$ cat config.mk
export PLATFORM = asap7
export DESIGN_NAME = led_request_arbiter
export DESIGN_NICKNAME = d
export VERILOG_FILES = /design/src/rtl/led_arb_pkg.sv /design/src/rtl/led_tick_gen.sv /design/src/rtl/led_request_arbiter.sv
export SDC_FILE = /design/constraint.sdc
export NUM_CORES = 1
export LEC_CHECK = 0
export BUFFER_PORTS_ARGS = -buffer_cell BUFx4_ASAP7_75t_R
export CAP_MARGIN = 20
export CORE_UTILIZATION = 40
export CORNER = BC
export CTS_BUF_LIST = BUFx8_ASAP7_75t_R
export DETAILED_ROUTE_END_ITERATION = 16
export PLACE_DENSITY = 0.64
export SLEW_MARGIN = 20
export SYNTH_ARGS = -nofsm -noshare
export SYNTH_HDL_FRONTEND = slang
export SYNTH_SLANG_ARGS = --single-unit
$ cat constraint.sdc
# times in ps, capacitances in fF
create_clock -name clock -period 480 [get_ports clock]
set_input_delay 96 -clock clock [delete_from_list [all_inputs] [get_ports clock]]
set_output_delay 96 -clock clock [all_outputs]
set_load 1 [all_outputs]
$ cat src/rtl/led_arb_pkg.sv
// Shared types and helpers for the LED request arbiter.
package led_arb_pkg;

  typedef enum logic [1:0] {IDLE, SHOW, GAP} arb_state_e;

  localparam int unsigned LED_W     = 6;
  localparam int unsigned GAP_TICKS = 1;
  localparam int unsigned MAX_REQ   = 8;

  // Round-robin pick: first set request searching upward from ptr+1, wrapping at num.
  // Returns a one-hot vector (all zero when nothing is requested).
  function automatic logic [MAX_REQ-1:0] rr_pick(input logic [MAX_REQ-1:0] req,
                                                 input logic [2:0]         ptr,
                                                 input int unsigned        num);
    logic [MAX_REQ-1:0] pick;
    int unsigned        idx;
    pick = '0;
    for (int unsigned i = 1; i <= MAX_REQ; i++) begin
      if (i <= num) begin
        idx = (32'(ptr) + i) % num;
        if ((pick == '0) && req[idx[2:0]]) begin
          pick[idx[2:0]] = 1'b1;
        end
      end
    end
    return pick;
  endfunction

endpackage

$ cat src/rtl/led_tick_gen.sv
// Clock-enable tick generator: one-cycle tick every TICK_DIV enabled cycles.
// clear restarts the count at zero; freeze holds the count and suppresses the tick.
module led_tick_gen #(
  parameter int unsigned TICK_DIV = 10000000
) (
  input  logic clock,
  input  logic reset,
  input  logic clear,
  input  logic freeze,
  output logic tick
);

  localparam int unsigned     CNT_W   = (TICK_DIV > 1) ? $clog2(TICK_DIV) : 1;
  localparam logic [CNT_W-1:0] CNT_MAX = CNT_W'(TICK_DIV - 1);

  logic [CNT_W-1:0] cnt_q, cnt_d;

  assign tick = !freeze && (cnt_q == CNT_MAX);

  // Next count: clear wins, freeze holds, otherwise count 0..TICK_DIV-1.
  always_comb begin
    cnt_d = cnt_q;
    if (clear) begin
      cnt_d = '0;
    end else if (!freeze) begin
      cnt_d = (cnt_q == CNT_MAX) ? '0 : cnt_q + 1'b1;
    end
  end

  // Count register.
  always_ff @(posedge clock or negedge reset) begin
    if (!reset) begin
      cnt_q <= '0;
    end else begin
      cnt_q <= cnt_d;
    end
  end

endmodule

$ cat src/rtl/led_request_arbiter.sv
// Round-robin arbiter sharing the 6-LED status bank between NUM_REQ requesters.
// Optional build macro LED_ARB_PREEMPT_EN: requester 0 preempts any other owner in SHOW.
module led_request_arbiter
  import led_arb_pkg::*;
#(
  parameter int unsigned NUM_REQ  = 4,
  parameter int unsigned TICK_DIV = 10000000,
  parameter int unsigned HOLD_W   = 4
) (
  input  logic                      clock,
  input  logic                      reset,
  input  logic [NUM_REQ-1:0]        req,
  input  logic [NUM_REQ*LED_W-1:0]  req_pattern,
  input  logic [NUM_REQ*HOLD_W-1:0] req_hold,
  input  logic                      mtne_req,
  output logic [NUM_REQ-1:0]        grant,
  output logic [NUM_REQ-1:0]        done,
  output logic [LED_W-1:0]          led_enable,
  output logic                      mtne_mode,
  output logic                      busy
);

  localparam int unsigned PTR_W = $clog2(NUM_REQ);

  arb_state_e         state_q, state_d;
  logic [PTR_W-1:0]   ptr_q, ptr_d;
  logic [PTR_W-1:0]   owner_q, owner_d;
  logic [NUM_REQ-1:0] grant_q, grant_d;
  logic [NUM_REQ-1:0] done_q, done_d;
  logic [LED_W-1:0]   pattern_q, pattern_d;
  logic [HOLD_W-1:0]  hold_q, hold_d;

  logic               tick, tick_clear;
  logic [MAX_REQ-1:0] pick;
  logic [PTR_W-1:0]   pick_idx;
  logic [LED_W-1:0]   pick_pattern;
  logic [HOLD_W-1:0]  pick_hold, zero_hold;
  logic               expire, preempt;

  led_tick_gen #(
    .TICK_DIV(TICK_DIV)
  ) u_tick_gen (
    .clock (clock),
    .reset (reset),
    .clear (tick_clear),
    .freeze(mtne_req),
    .tick  (tick)
  );

`ifdef LED_ARB_PREEMPT_EN
  assign preempt = req[0] && (owner_q != '0);
`else
  assign preempt = 1'b0;
`endif

  // Round-robin winner and its request fields; a zero hold is shown for one tick.
  always_comb begin
    pick     = rr_pick(MAX_REQ'(req), 3'(ptr_q), NUM_REQ);
    pick_idx = '0;
    for (int i = 0; i < MAX_REQ; i++) begin
      if (pick[i]) pick_idx = PTR_W'(i);
    end
    pick_pattern = req_pattern[pick_idx*LED_W +: LED_W];
    pick_hold    = req_hold[pick_idx*HOLD_W +: HOLD_W];
    if (pick_hold == '0) pick_hold = HOLD_W'(1);
    zero_hold = req_hold[HOLD_W-1:0];
    if (zero_hold == '0) zero_hold = HOLD_W'(1);
  end

  // The last tick of a hold (or gap) period; hold_q never goes below zero.
  assign expire = tick && (hold_q <= HOLD_W'(1));

  // Next-state logic; everything freezes while the maintenance override is active.
  always_comb begin
    state_d    = state_q;
    ptr_d      = ptr_q;
    owner_d    = owner_q;
    grant_d    = grant_q;
    done_d     = '0;
    pattern_d  = pattern_q;
    hold_d     = hold_q;
    tick_clear = 1'b0;
    if (!mtne_req) begin
      case (state_q)
        IDLE: begin
          if (|req) begin
            state_d    = SHOW;
            grant_d    = pick[NUM_REQ-1:0];
            owner_d    = pick_idx;
            ptr_d      = pick_idx;
            pattern_d  = pick_pattern;
            hold_d     = pick_hold;
            tick_clear = 1'b1;
          end
        end
        SHOW: begin
          if (expire) begin
            // Normal expiry takes priority even if the owner drops req this cycle.
            done_d     = grant_q;
            grant_d    = '0;
            state_d    = GAP;
            hold_d     = HOLD_W'(GAP_TICKS);
            tick_clear = 1'b1;
          end else if (preempt) begin
            grant_d    = NUM_REQ'(1);
            owner_d    = '0;
            ptr_d      = '0;
            pattern_d  = req_pattern[LED_W-1:0];
            hold_d     = zero_hold;
            tick_clear = 1'b1;
          end else if (!req[owner_q]) begin
            grant_d    = '0;
            state_d    = GAP;
            hold_d     = HOLD_W'(GAP_TICKS);
            tick_clear = 1'b1;
          end else if (tick) begin
            hold_d = hold_q - 1'b1;
          end
        end
        GAP: begin
          if (expire) begin
            state_d = IDLE;
            hold_d  = '0;
          end else if (tick) begin
            hold_d = hold_q - 1'b1;
          end
        end
        default: state_d = IDLE;
      endcase
    end
  end

  // Arbiter state registers.
  always_ff @(posedge clock or negedge reset) begin
    if (!reset) begin
      state_q   <= IDLE;
      ptr_q     <= PTR_W'(NUM_REQ - 1);
      owner_q   <= '0;
      grant_q   <= '0;
      done_q    <= '0;
      pattern_q <= '0;
      hold_q    <= '0;
    end else begin
      state_q   <= state_d;
      ptr_q     <= ptr_d;
      owner_q   <= owner_d;
      grant_q   <= grant_d;
      done_q    <= done_d;
      pattern_q <= pattern_d;
      hold_q    <= hold_d;
    end
  end

  assign grant      = grant_q;
  assign done       = done_q;
  assign led_enable = (state_q == SHOW) ? pattern_q : '0;
  assign mtne_mode  = mtne_req;
  assign busy       = (state_q != IDLE);

endmodule

==> impl_metrics.csv, run 1 <==
group,metric,value,unit
global_routing,globalRouteOverflowTotal,0,
drt,wl_m2,370,µm
clocking,cts.sinks,48,
layout,fillers,586,
drt,final_antenna_net_count,0,
timing,slew_headroom,0.628,
clocking,cts_root_buffer,"BUFx8",
timing,min_period,336,ps
layout,layout.nets,470,
floorplan,dieArea,157,µm²
global_routing,grt_max_degree,49,
clocking,postCtsSetupBuffers,0,
layout,antenna_cells,0,
logic_synthesis,synth_area,44.3,µm²
setup_path,worstPathMaxFanout,8,
setup_path,r2r_start,"u_tick_gen.cnt_q[3]$_DFFE_PN0P_",
hold_path,min_from,"grant[1]$_DFFE_PN0P_",
logic_synthesis,ys_seq_area_frac,0.411,
drt,wl_per_cell,1.83,µm
placement,port_buffers,62,
timing,fin_crit_sh,0.701,
timing,holdWs,40.3,ps
drt,drc,0,
run,drv_cap,0,
outcome,outcome,"complete, no violations",
logic_synthesis,synth_area_leaders,"DFFASRHQNx1 (41%), AND3x1 (7.7%), AO21x1 (5.7%)",
setup_path,worstSetupStartpointType,"input port",
timing,tightest_slew,119,ps
timing,fmax,2970,MHz
drt,routed.top_layer,"M5",
setup_path,timing.rr.end,"u_tick_gen.cnt_q[23]$_DFFE_PN0P_",
floorplan,core,107,µm²
power_and_ir_drop,power.density,7230,mW/mm²
layout,final_common_cell,"BUFx4",
drt,avgViaCountPerCell,6.66,
layout,drive_gt1_frac,0.295,
setup_path,worst-r2r-setup-slack,169,ps
placement,place_congestion,0.525,
drt,drt_wl_total,917,µm
setup_path,cp-end-kind,"register",
floorplan,initial_core_util,0.412,
power_and_ir_drop,max-vdd-ir-drop,3140,µV
floorplan,ios,63,
drt,firstDrtPassIters,5,
hold_path,hold_path_depth,1,
timing,rsz0062_at_grt,"no",
logic_synthesis,yosys_warnings,1,
clocking,cts_inserted_buffers,5,
clocking,cts_repair_resize_count,0,
power_and_ir_drop,power.leakage,0.0296,µW
logic_synthesis,synth_top_area_share,0.411,
timing,slew_violations,0,
drt,wl_m3,407,µm
clocking,clockBufferDepth,2,
clocking,h-tree-depth,2,
logic_synthesis,yosys.area.top_type,"DFFASRHQNx1",
logic_synthesis,synth-seq-cells,48,
timing,hold_violations,0,
floorplan,rows,38,
timing,skew,3.63,ps
drt,wl_m4,86,µm
hold_path,hold_class,"register to register",
hold_path,hold_path_end,"done[1]$_DFF_PN0_",
layout,final_cell_mix,"BUFx4 (62), DFFASRHQNx1 (48), TIEHIx1 (48)",
global_routing,grt_first_pass_wirelength,1.48,mm
timing,final-setup-viol-count,0,
global_routing,grt_pass1_vias,3176,
clocking,clkTransAtPathRegs,14,ps
floorplan,die_w,12.5,µm
placement,post-dp-hpwl,722,µm
power_and_ir_drop,finalPower,395,µW
timing,fin_tns_setup,0,ps
drt,first_iter_violations,75,
setup_path,cp_data_arrival_time,361,ps
logic_synthesis,synth_cells,325,
global_routing,track_usage,0.0738,
setup_path,crit_type,"input port to register",
clocking,insertion_delay,39,ps
clocking,holdBufCountCts,0,
layout,final_area,54.7,µm²
clocking,cts_tree,"built",
setup_path,cp.required,505,ps
logic_synthesis,synth_cell_types,35,
floorplan,fp.dieH,12.5,µm
setup_path,r2r_cells,7,
layout,area_growth,23.4,%
placement,placed_area,53.5,µm²
logic_synthesis,avgSynthCellArea,0.136,µm²
drt,vias,3332,
## kinds of logic after synthesis
| group | after synthesis | synth area share |
|---|---|---|
| other | 1 | 0.000987 |
| buffers and inverters | 46 | 0.0589 |
| AOI/OAI and AO/OA | 81 | 0.210 |
| and+or+nand+nor | 141 | 0.290 |
| DFF | 48 | 0.411 |
| xor gates and xnor gates | 8 | 0.0293 |
## critical path, cell delays in order
cell and delay [ps]:
BUFx4 21, OR3x2 35, OR5x1 45, OR5x1 48, OR4x1 44, OR5x1 42
XNOR2x1 12, AND2x4 15
## power breakdown
group / switching (µW) / leakage, µW / total (µW) / internal [µW]
clock: 54.9 / 0.000957 / 106 / 51.4
sequential: 26.3 / 0.00564 / 178 / 152
combinational: 46.1 / 0.0230 / 110 / 64.2
## worst max-delay path by stage
stage              from                                to  depth (start not counted)
2_1_floorplan  mtne_req  u_tick_gen.cnt_q[23]$_DFFE_PN0P_                          8
5_1_grt        mtne_req  u_tick_gen.cnt_q[23]$_DFFE_PN0P_                          8
6_report       mtne_req  u_tick_gen.cnt_q[23]$_DFFE_PN0P_                          8
3_3_place_gp   mtne_req  u_tick_gen.cnt_q[23]$_DFFE_PN0P_                          8
3_5_place_dp   mtne_req  u_tick_gen.cnt_q[23]$_DFFE_PN0P_                          8
4_1_cts        mtne_req  u_tick_gen.cnt_q[23]$_DFFE_PN0P_                          8
## registers in the layout, indices dropped and copies added (netlist names)
name and cells:
done 4, grant 4, hold_q 4, owner_q 2, pattern_q 6, ptr_q 2, state_q 2, u_tick_gen.cnt_q 24
## through the flow
stage                     std cells  worst slack (ps)   util
final                           500               144  0.509
after global routing            500               139  0.509
after CTS                       500               146  0.509
after detailed placement        492               106  0.498
after global placement          492               108  0.498
after floorplan                 372               128      -
## synth_stat cells
master and count:
XNOR2x1 1, OAI21x1 10, AND4x1 8, OR3x1 11, INVx1 28, OA31x2 1, DFFASRHQNx1 48, OA21x2 6
OR2x2 10, AOI211x1 1, AND2x2 13, AO22x1 3, AOI221x1 1, AND2x4 1, OA222x2 6, XOR2x2 6
AND5x1 1, XNOR2x2 1, TIEHIx1 1, BUFx6f 1, AND3x1 39, BUFx2 17, NAND2x1 27, NOR3x1 2
AO221x1 3, AOI21x1 6, NOR2x1 19, AO21x1 29, OR5x1 3, OR3x2 1, OR4x1 6, OA22x2 1
OAI22x1 1, OA211x2 9, AO32x1 4
## layout make-up
class                      count  area (µm²)  area share
multi-input combinational    230        23.5       0.429
tie                           48        2.10      0.0384
clock inverter                 3       0.262     0.00480
tap                           76        2.22      0.0405
clock buffer                   5       0.875      0.0160
inverter                      28        1.22      0.0224
timing repair buffer          62        6.33       0.116
sequential                    48        18.2       0.333
## per-layer routing
layer  global-route usage  vias to the layer above
M1                      -                     1298
M2                  0.183                     1811
M3                  0.132                      181
M4                 0.0240                       42
M5                 0.0261                        0
M6                      0                        0
M7                      0                        -
No activity file was read; power rests on OpenSTA's default activity.
==> run 2, diff against run 1 <==
--- a/config.mk
+++ b/config.mk
@@ -5,13 +5,14 @@
 export SDC_FILE = /design/constraint.sdc
 export NUM_CORES = 1
 export LEC_CHECK = 0
+export ABC_AREA = 1
 export BUFFER_PORTS_ARGS = -buffer_cell BUFx4_ASAP7_75t_R
 export CAP_MARGIN = 20
 export CORE_UTILIZATION = 40
 export CORNER = BC
 export CTS_BUF_LIST = BUFx8_ASAP7_75t_R
 export DETAILED_ROUTE_END_ITERATION = 16
-export PLACE_DENSITY = 0.64
+export PLACE_DENSITY = 0.63
 export SLEW_MARGIN = 20
 export SYNTH_ARGS = -nofsm -noshare
 export SYNTH_HDL_FRONTEND = slang
==> constraint.sdc (replaced) <==
# times in ps, capacitances in fF
create_clock -name clock -period 326 [get_ports clock]
set_input_delay 65.2 -clock clock [delete_from_list [all_inputs] [get_ports clock]]
set_output_delay 65.2 -clock clock [all_outputs]
set_load 1 [all_outputs]
==> impl_metrics.csv, run 2 <==
group,metric,value,unit
drt,wl_per_cell,1.77,µm
clocking,holdBufCountCts,0,
clocking,cts_root_buffer,"BUFx8",
logic_synthesis,synth_area,52.6,µm²
timing,final-setup-viol-count,1,
power_and_ir_drop,max-vdd-ir-drop,8090,µV
setup_path,slowest_stage,"DFFASRHQNx1",
layout,antenna_cells,0,
timing,tightest_slew,96.1,ps
placement,place_congestion,0.559,
global_routing,track_usage,0.0802,
floorplan,die_w,13.5,µm
logic_synthesis,yosys.area.top_type,"DFFASRHQNx1",
setup_path,cp.required,351,ps
power_and_ir_drop,clkPwrFrac,0.088,
timing,hold_violations,0,
timing,fmax,3060,MHz
global_routing,grt_first_pass_wirelength,1.87,mm
setup_path,worstPathMaxFanout,9,
timing,fin_ws,-0.628,ps
setup_path,cp-startpoint,"ptr_q[0]$_DFFE_PN1P_",
floorplan,initial_core_util,0.407,
layout,largest_reg_flops,24,
floorplan,ios,63,
timing,min_period,327,ps
placement,post-dp-hpwl,932,µm
setup_path,max_stage_delay,46,ps
power_and_ir_drop,power.switching,827,µW
setup_path,crit_type,"register to register",
logic_synthesis,yosys_warnings,1,
timing,holdWs,39.4,ps
layout,layout.nets,611,
clocking,insertion_delay,39,ps
power_and_ir_drop,seqPwrFrac,0.161,
layout,multi_input_area,30.3,µm²
global_routing,grt_max_degree,49,
drt,firstDrtPassIters,3,
logic_synthesis,synth-seq-cells,48,
global_routing,grt_pass1_vias,3951,
logic_synthesis,synth_xor_area_frac,0.0122,
setup_path,cp_data_arrival_time,352,ps
setup_path,cp-end-kind,"register",
drt,final_antenna_net_count,0,
clocking,h-tree-depth,2,
timing,slew_headroom,0.700,
floorplan,dieArea,181,µm²
placement,post-place-ws,-23.9,ps
clocking,cts_tree,"built",
power_and_ir_drop,power.density,25000,mW/mm²
clocking,clkTransAtPathRegs,16,ps
logic_synthesis,yosys.area_share.simple,0.315,
layout,top_register,"u_tick_gen.cnt_q",
outcome,outcome,"complete, but fails checks",
logic_synthesis,synthAdderAreaFrac,0,
logic_synthesis,ys.flop_type,"DFFASRHQNx1",
hold_path,hold_class,"register to register",
timing,fin_crit_sh,1.00,
timing,rsz0062_at_grt,"yes",
layout,top_regs,"u_tick_gen.cnt_q x24, pattern_q x6",
setup_path,worstSetupStartpointType,"register",
layout,area_growth,29.2,%
logic_synthesis,synth_async_sr_flop_share,1.00,
placement,port_buffers,62,
floorplan,core,129,µm²
clocking,cts_inserted_buffers,5,
floorplan,rows,42,
power_and_ir_drop,power.leakage,0.0357,µW
drt,first_iter_violations,54,
floorplan,fp.dieH,13.5,µm
layout,fin_util,0.526,
power_and_ir_drop,p_int,874,µW
layout,fillers,732,
logic_synthesis,synth_cells,416,
drt,drt_wl_total,1.15,mm
logic_synthesis,avgSynthCellArea,0.127,µm²
global_routing,globalRouteOverflowTotal,0,
layout,final_cell_mix,"INVx1 (67), BUFx4 (62), DFFASRHQNx1 (48), TIEHIx1 (48), AND3x1 (44)",
drt,vias,4152,
logic_synthesis,ys_seq_area_frac,0.346,
layout,drive_gt1_frac,0.289,
logic_synthesis,synth_common_cells,"INVx1 (68), DFFASRHQNx1 (48), AND3x1 (44)",
power_and_ir_drop,power_frac_comb,0.752,
logic_synthesis,synth_compound_area_frac,0.243,
clocking,clockBufferDepth,2,
setup_path,path_cells,"BUFx6f, AND2x2, OAI21x1, NAND2x1, NAND2x2, OAI21x1, NOR3x1, NAND3x2, NAND2x2, NOR2x2, NAND2x2, OAI21x1, BUFx6f, NOR2x2, NAND2x1, AOI21x1, NOR2x2, NAND3x1, AOI21x1",
layout,register_area,18.2,µm²
layout,final_common_cell,"INVx1",
logic_synthesis,synth_top_area_share,0.346,
power_and_ir_drop,swShare,0.486,
logic_synthesis,synth_comb_area_leader,"simple AND/OR/NAND/NOR gates",
logic_synthesis,synth.most_common_cell,"INVx1",
drt,drc,0,
outcome,violations,"negative setup slack",
logic_synthesis,synth_area_leaders,"DFFASRHQNx1 (35%), AND3x1 (7.3%), NOR2x1 (6.5%)",
logic_synthesis,synth_cell_types,33,
hold_path,min_from,"pattern_q[1]$_DFFE_PN0P_",
timing,slew_violations,0,
timing,skew,3.69,ps
clocking,cts.sinks,48,
setup_path,r2r_start,"ptr_q[0]$_DFFE_PN1P_",
run,drv_cap,0,
drt,avgViaCountPerCell,6.41,
[run 2: changes by cell type in the layout (fill, tap and decap cells not counted), sizes merged, moves of 10 or more]
| cell | before | now |
|---|---|---|
| NAND2 | 27 | 38 |
| OR3 | 12 | 1 |
| AOI21 | 6 | 16 |
| INV | 31 | 73 |
| BUF | 67 | 111 |
| NOR2 | 19 | 45 |
| OAI21 | 10 | 28 |
[run 2: repair_timing]
action,4_1_cts,5_1_grt
setup buffers,0,4
pin swaps,2,4
setup endpoints to repair,3,10
resized for setup,1,5
[run 2: worst paths after layout]
check	endpoint	slack, ps	cells after the start
setup / recovery	hold_q[0]$_DFFE_PN0P_	-0.6	19
hold / removal	pattern_q[1]$_DFFE_PN0P_	39	1
setup reg to reg	hold_q[0]$_DFFE_PN0P_	-0.6	19
hold reg to reg	pattern_q[1]$_DFFE_PN0P_	39	1
max in group asynchronous	ptr_q[0]$_DFFE_PN1P_	241	1
min in group asynchronous	u_tick_gen.cnt_q[13]$_DFFE_PN0P_	40	1
[run 2: kinds of logic (layout without fill, tap and decap cells)]
family | after synthesis | after routing
simple gates | 168 | 168
compound gates | 112 | 112
buf+inv | 83 | 184
flops | 48 | 48
xor+xnor | 4 | 4
other cells | 1 | 48
[run 2: layer usage]
| metal | GRT usage | up-vias | part of all wire | routed length [µm] |
|---|---|---|---|---|
| M1 | - | 1651 | - | - |
| M2 | 0.192 | 2225 | 0.40 | 464 |
| M3 | 0.150 | 247 | 0.46 | 524 |
| M4 | 0.0340 | 29 | 0.12 | 132 |
| M5 | 0.0180 | 0 | 0.021 | 24 |
| M6 | 0 | 0 | 0 | 0 |
| M7 | 0 | - | 0 | 0 |
[run 2: area by class of cell]
class,count,area share
Multi-Input combinational cell,284,0.445
Sequential cell,48,0.268
Timing Repair Buffer,106,0.158
Inverter,71,0.0472
Tap cell,84,0.0360
Tie cell,48,0.0309
Clock buffer,5,0.0129
Clock inverter,2,0.00214
[run 2: through the flow]
stage	instances	area, µm²	power [µW]	setup TNS [ps]
after floorplan	463	54.9	1230	-75.2
after global placement	637	66.5	1510	-124
after detailed placement	637	66.5	1520	-196
after CTS	644	67.5	1670	0
after global routing	648	68.0	1770	-81.4
final	648	68.0	1700	-0.628
[run 2: power groups by stage]
| stage | sequential, µW | combinational (µW) | clock [µW] |
|---|---|---|---|
| final | 274 | 1280 | 149 |
| after detailed placement | 278 | 1240 | 0 |
| after global placement | 277 | 1230 | 0 |
| after CTS | 274 | 1250 | 151 |
| after floorplan | 267 | 965 | 0 |
| after global routing | 276 | 1340 | 157 |
[run 2: critical path, delay by kind of cell (launching register included)]
| kind | cells | cell delay (ps) |
|---|---|---|
| and+or+nand+nor | 12 | 158 |
| AOI/OAI and AO/OA | 5 | 66 |
| DFF | 1 | 46 |
| buffers and inverters | 2 | 37 |
==> run 3, diff against run 2 <==
--- a/config.mk
+++ b/config.mk
@@ -12,8 +12,10 @@
 export CORNER = BC
 export CTS_BUF_LIST = BUFx8_ASAP7_75t_R
 export DETAILED_ROUTE_END_ITERATION = 16
-export PLACE_DENSITY = 0.63
+export PLACE_DENSITY = 0.62
 export SLEW_MARGIN = 20
 export SYNTH_ARGS = -nofsm -noshare
 export SYNTH_HDL_FRONTEND = slang
+export SYNTH_HIERARCHICAL = 1
+export SYNTH_MINIMUM_KEEP_SIZE = 0
 export SYNTH_SLANG_ARGS = --single-unit
==> constraint.sdc (replaced) <==
# times in ps, capacitances in fF
create_clock -name clock -period 332 [get_ports clock]
set_input_delay 66.4 -clock clock [delete_from_list [all_inputs] [get_ports clock]]
set_output_delay 66.4 -clock clock [all_outputs]
set_load 1 [all_outputs]
==> impl_metrics.csv, run 3 <==
group,metric,value,unit
setup_path,max_stage_delay,44,ps
layout,top_regs,"u_tick_gen/cnt_q x24, pattern_q x6",
timing,tightest_slew,93.8,ps
drt,drc,0,
setup_path,crit_path_frequent_cell,"NAND2x2",
setup_path,cp.required,356,ps
clocking,cts.sinks,48,
logic_synthesis,synth_area,62.2,µm²
clocking,holdBufCountCts,0,
timing,holdWs,39.9,ps
timing,fmax,3120,MHz
power_and_ir_drop,max-vdd-ir-drop,5770,µV
logic_synthesis,synth.most_common_cell,"INVx1",
timing,slew_violations,0,
clocking,clockBufferDepth,2,
logic_synthesis,synthAdderAreaFrac,0,
placement,place_congestion,0.557,
floorplan,fp.dieH,14.5,µm
global_routing,grt_pass1_vias,4520,
setup_path,worstSetupStartpointType,"register",
timing,fin_crit_sh,0.965,
power_and_ir_drop,power.leakage,0.0464,µW
setup_path,worstPathMaxFanout,8,
drt,vias,4708,
placement,post-dp-hpwl,1.09,mm
global_routing,grt_first_pass_wirelength,2.16,mm
logic_synthesis,yosys.area.top_type,"DFFASRHQNx1",
setup_path,slowest_stage,"DFFASRHQNx1",
timing,min_period,320,ps
logic_synthesis,synth-seq-cells,48,
drt,drt_wl_total,1.30,mm
floorplan,rows,45,
logic_synthesis,ys.flop_type,"DFFASRHQNx1",
clocking,h-tree-depth,2,
floorplan,ios,63,
logic_synthesis,avgSynthCellArea,0.127,µm²
setup_path,cp_top_family,"simple AND/OR/NAND/NOR gates",
logic_synthesis,synth_common_cells,"INVx1 (65), NAND2x1 (60), NOR2x1 (58)",
drt,firstDrtPassIters,4,
logic_synthesis,yosys.area_share.simple,0.396,
setup_path,worst-r2r-setup-slack,12,ps
drt,avgViaCountPerCell,6.13,
timing,final-setup-viol-count,0,
logic_synthesis,synth_top_area_share,0.292,
setup_path,worst-path-buf-inv,4,
logic_synthesis,yosys_warnings,33,
setup_path,cp_data_arrival_time,345,ps
layout,layout.nets,724,
power_and_ir_drop,p_int,947,µW
timing,slew_headroom,0.707,
layout,drive_gt1_frac,0.358,
drt,wl_per_cell,1.69,µm
hold_path,hold_class,"register to register",
power_and_ir_drop,power.switching,852,µW
power_and_ir_drop,power.density,22300,mW/mm²
setup_path,crit_type,"register to register",
run,drv_cap,0,
global_routing,track_usage,0.0774,
floorplan,core,151,µm²
layout,final_common_cell,"BUFx3",
clocking,cts_tree,"built",
timing,hold_violations,0,
global_routing,grt_max_degree,49,
clocking,clkTransAtPathRegs,14,ps
layout,final_area,80.7,µm²
drt,first_iter_violations,64,
power_and_ir_drop,clkPwrFrac,0.081,
logic_synthesis,synth_cells,491,
drt,final_antenna_net_count,0,
setup_path,path_cells,"BUFx6f, BUFx3, NAND3x1, NAND2x1, NOR2x2, NAND2x2, OAI21x1, NOR2x2, NAND2x2, NOR3x1, AOI21x1, NAND2x2, INVx4, BUFx6f, OA21x2, OA21x2, AO21x1",
timing,skew,2.93,ps
placement,post-place-ws,0.922,ps
floorplan,initial_core_util,0.412,
power_and_ir_drop,seqPwrFrac,0.150,
layout,antenna_cells,0,
timing,fin_ws,11.7,ps
setup_path,cp-end-kind,"register",
logic_synthesis,ys_seq_area_frac,0.292,
global_routing,globalRouteOverflowTotal,0,
layout,largest_reg_flops,24,
logic_synthesis,synth_cell_types,41,
placement,placed_area,77.9,µm²
placement,port_buffers,62,
clocking,insertion_delay,38,ps
logic_synthesis,synth_area_leaders,"DFFASRHQNx1 (29%), NAND2x1 (8.4%), NOR2x1 (8.2%)",
logic_synthesis,synth_compound_area_frac,0.207,
logic_synthesis,synth_comb_area_leader,"simple AND/OR/NAND/NOR gates",
outcome,outcome,"complete, no violations",
logic_synthesis,synth_xor_area_frac,0.0211,
clocking,cts_inserted_buffers,5,
logic_synthesis,synth_async_sr_flop_share,1.00,
layout,final_cell_mix,"BUFx3 (74), INVx1 (65), BUFx4 (62)",
floorplan,dieArea,209,µm²
floorplan,die_w,14.5,µm
power_and_ir_drop,power_frac_comb,0.769,
clocking,cts_root_buffer,"BUFx8",
layout,area_growth,29.6,%
power_and_ir_drop,swShare,0.474,
layout,top_register,"u_tick_gen/cnt_q",
==> run 3: final timing paths <==
path | endpoint | start | depth (start not counted)
max | pattern_q[1]$_DFFE_PN0P_ | ptr_q[0]$_DFFE_PN1P_ | 17
min | grant[2]$_DFFE_PN0P_ | grant[2]$_DFFE_PN0P_ | 1
max reg2reg | pattern_q[1]$_DFFE_PN0P_ | ptr_q[0]$_DFFE_PN1P_ | 17
min reg2reg | grant[2]$_DFFE_PN0P_ | grant[2]$_DFFE_PN0P_ | 1
max in group asynchronous | ptr_q[1]$_DFFE_PN1P_ | reset | 1
min in group asynchronous | u_tick_gen/cnt_q[16]$_DFFE_PN0P_ | reset | 1
==> run 3: metrics by stage <==
step                 util  power, µW  cells  setup TNS [ps]
finish              0.535       1800    768               0
global route        0.535       1870    768           -1.35
CTS                 0.523       1750    750               0
detailed placement  0.516       1600    742               0
global placement    0.516       1590    742               0
floorplan               -       1280    537           -3.25
==> run 3: metal layers <==
layer / track usage / vias to the layer above / routed length [µm]
M1: - / 1910 / -
M2: 0.172 / 2585 / 513
M3: 0.163 / 191 / 666
M4: 0.0257 / 22 / 98
M5: 0.0139 / 0 / 22
M6: 0 / 0 / 0
M7: 0 / - / 0
==> run 3: cell type report <==
| class | count | area [µm²] |
|---|---|---|
| tie cells | 48 | 2.10 |
| clock buffers | 5 | 0.875 |
| fillers | 836 | 70.2 |
| multi-input cells | 355 | 38.9 |
| flip-flops and latches | 48 | 18.2 |
| well taps | 90 | 2.62 |
| repair buffers | 146 | 14.2 |
| clock inverters | 3 | 0.175 |
| inverters | 73 | 3.57 |
==> run 3: logic make-up after synthesis <==
logic type,Yosys count
simple gates,230
compound gates,117
buf+inv,86
flops,48
xor+xnor,8
other cells,2
==> run 3: timing repair <==
item,4_1_cts,5_1_grt
endpoints found under the setup margin,0,17
hold endpoints to repair,0,0
setup buffers,0,18
gates resized for setup,0,4
==> run 3: power groups by stage <==
stage               clock, µW  combinational (µW)  sequential [µW]
floorplan                   0                1020              268
global placement            0                1320              274
detailed placement          0                1330              275
CTS                       149                1330              271
global route              156                1440              274
finish                    146                1380              271
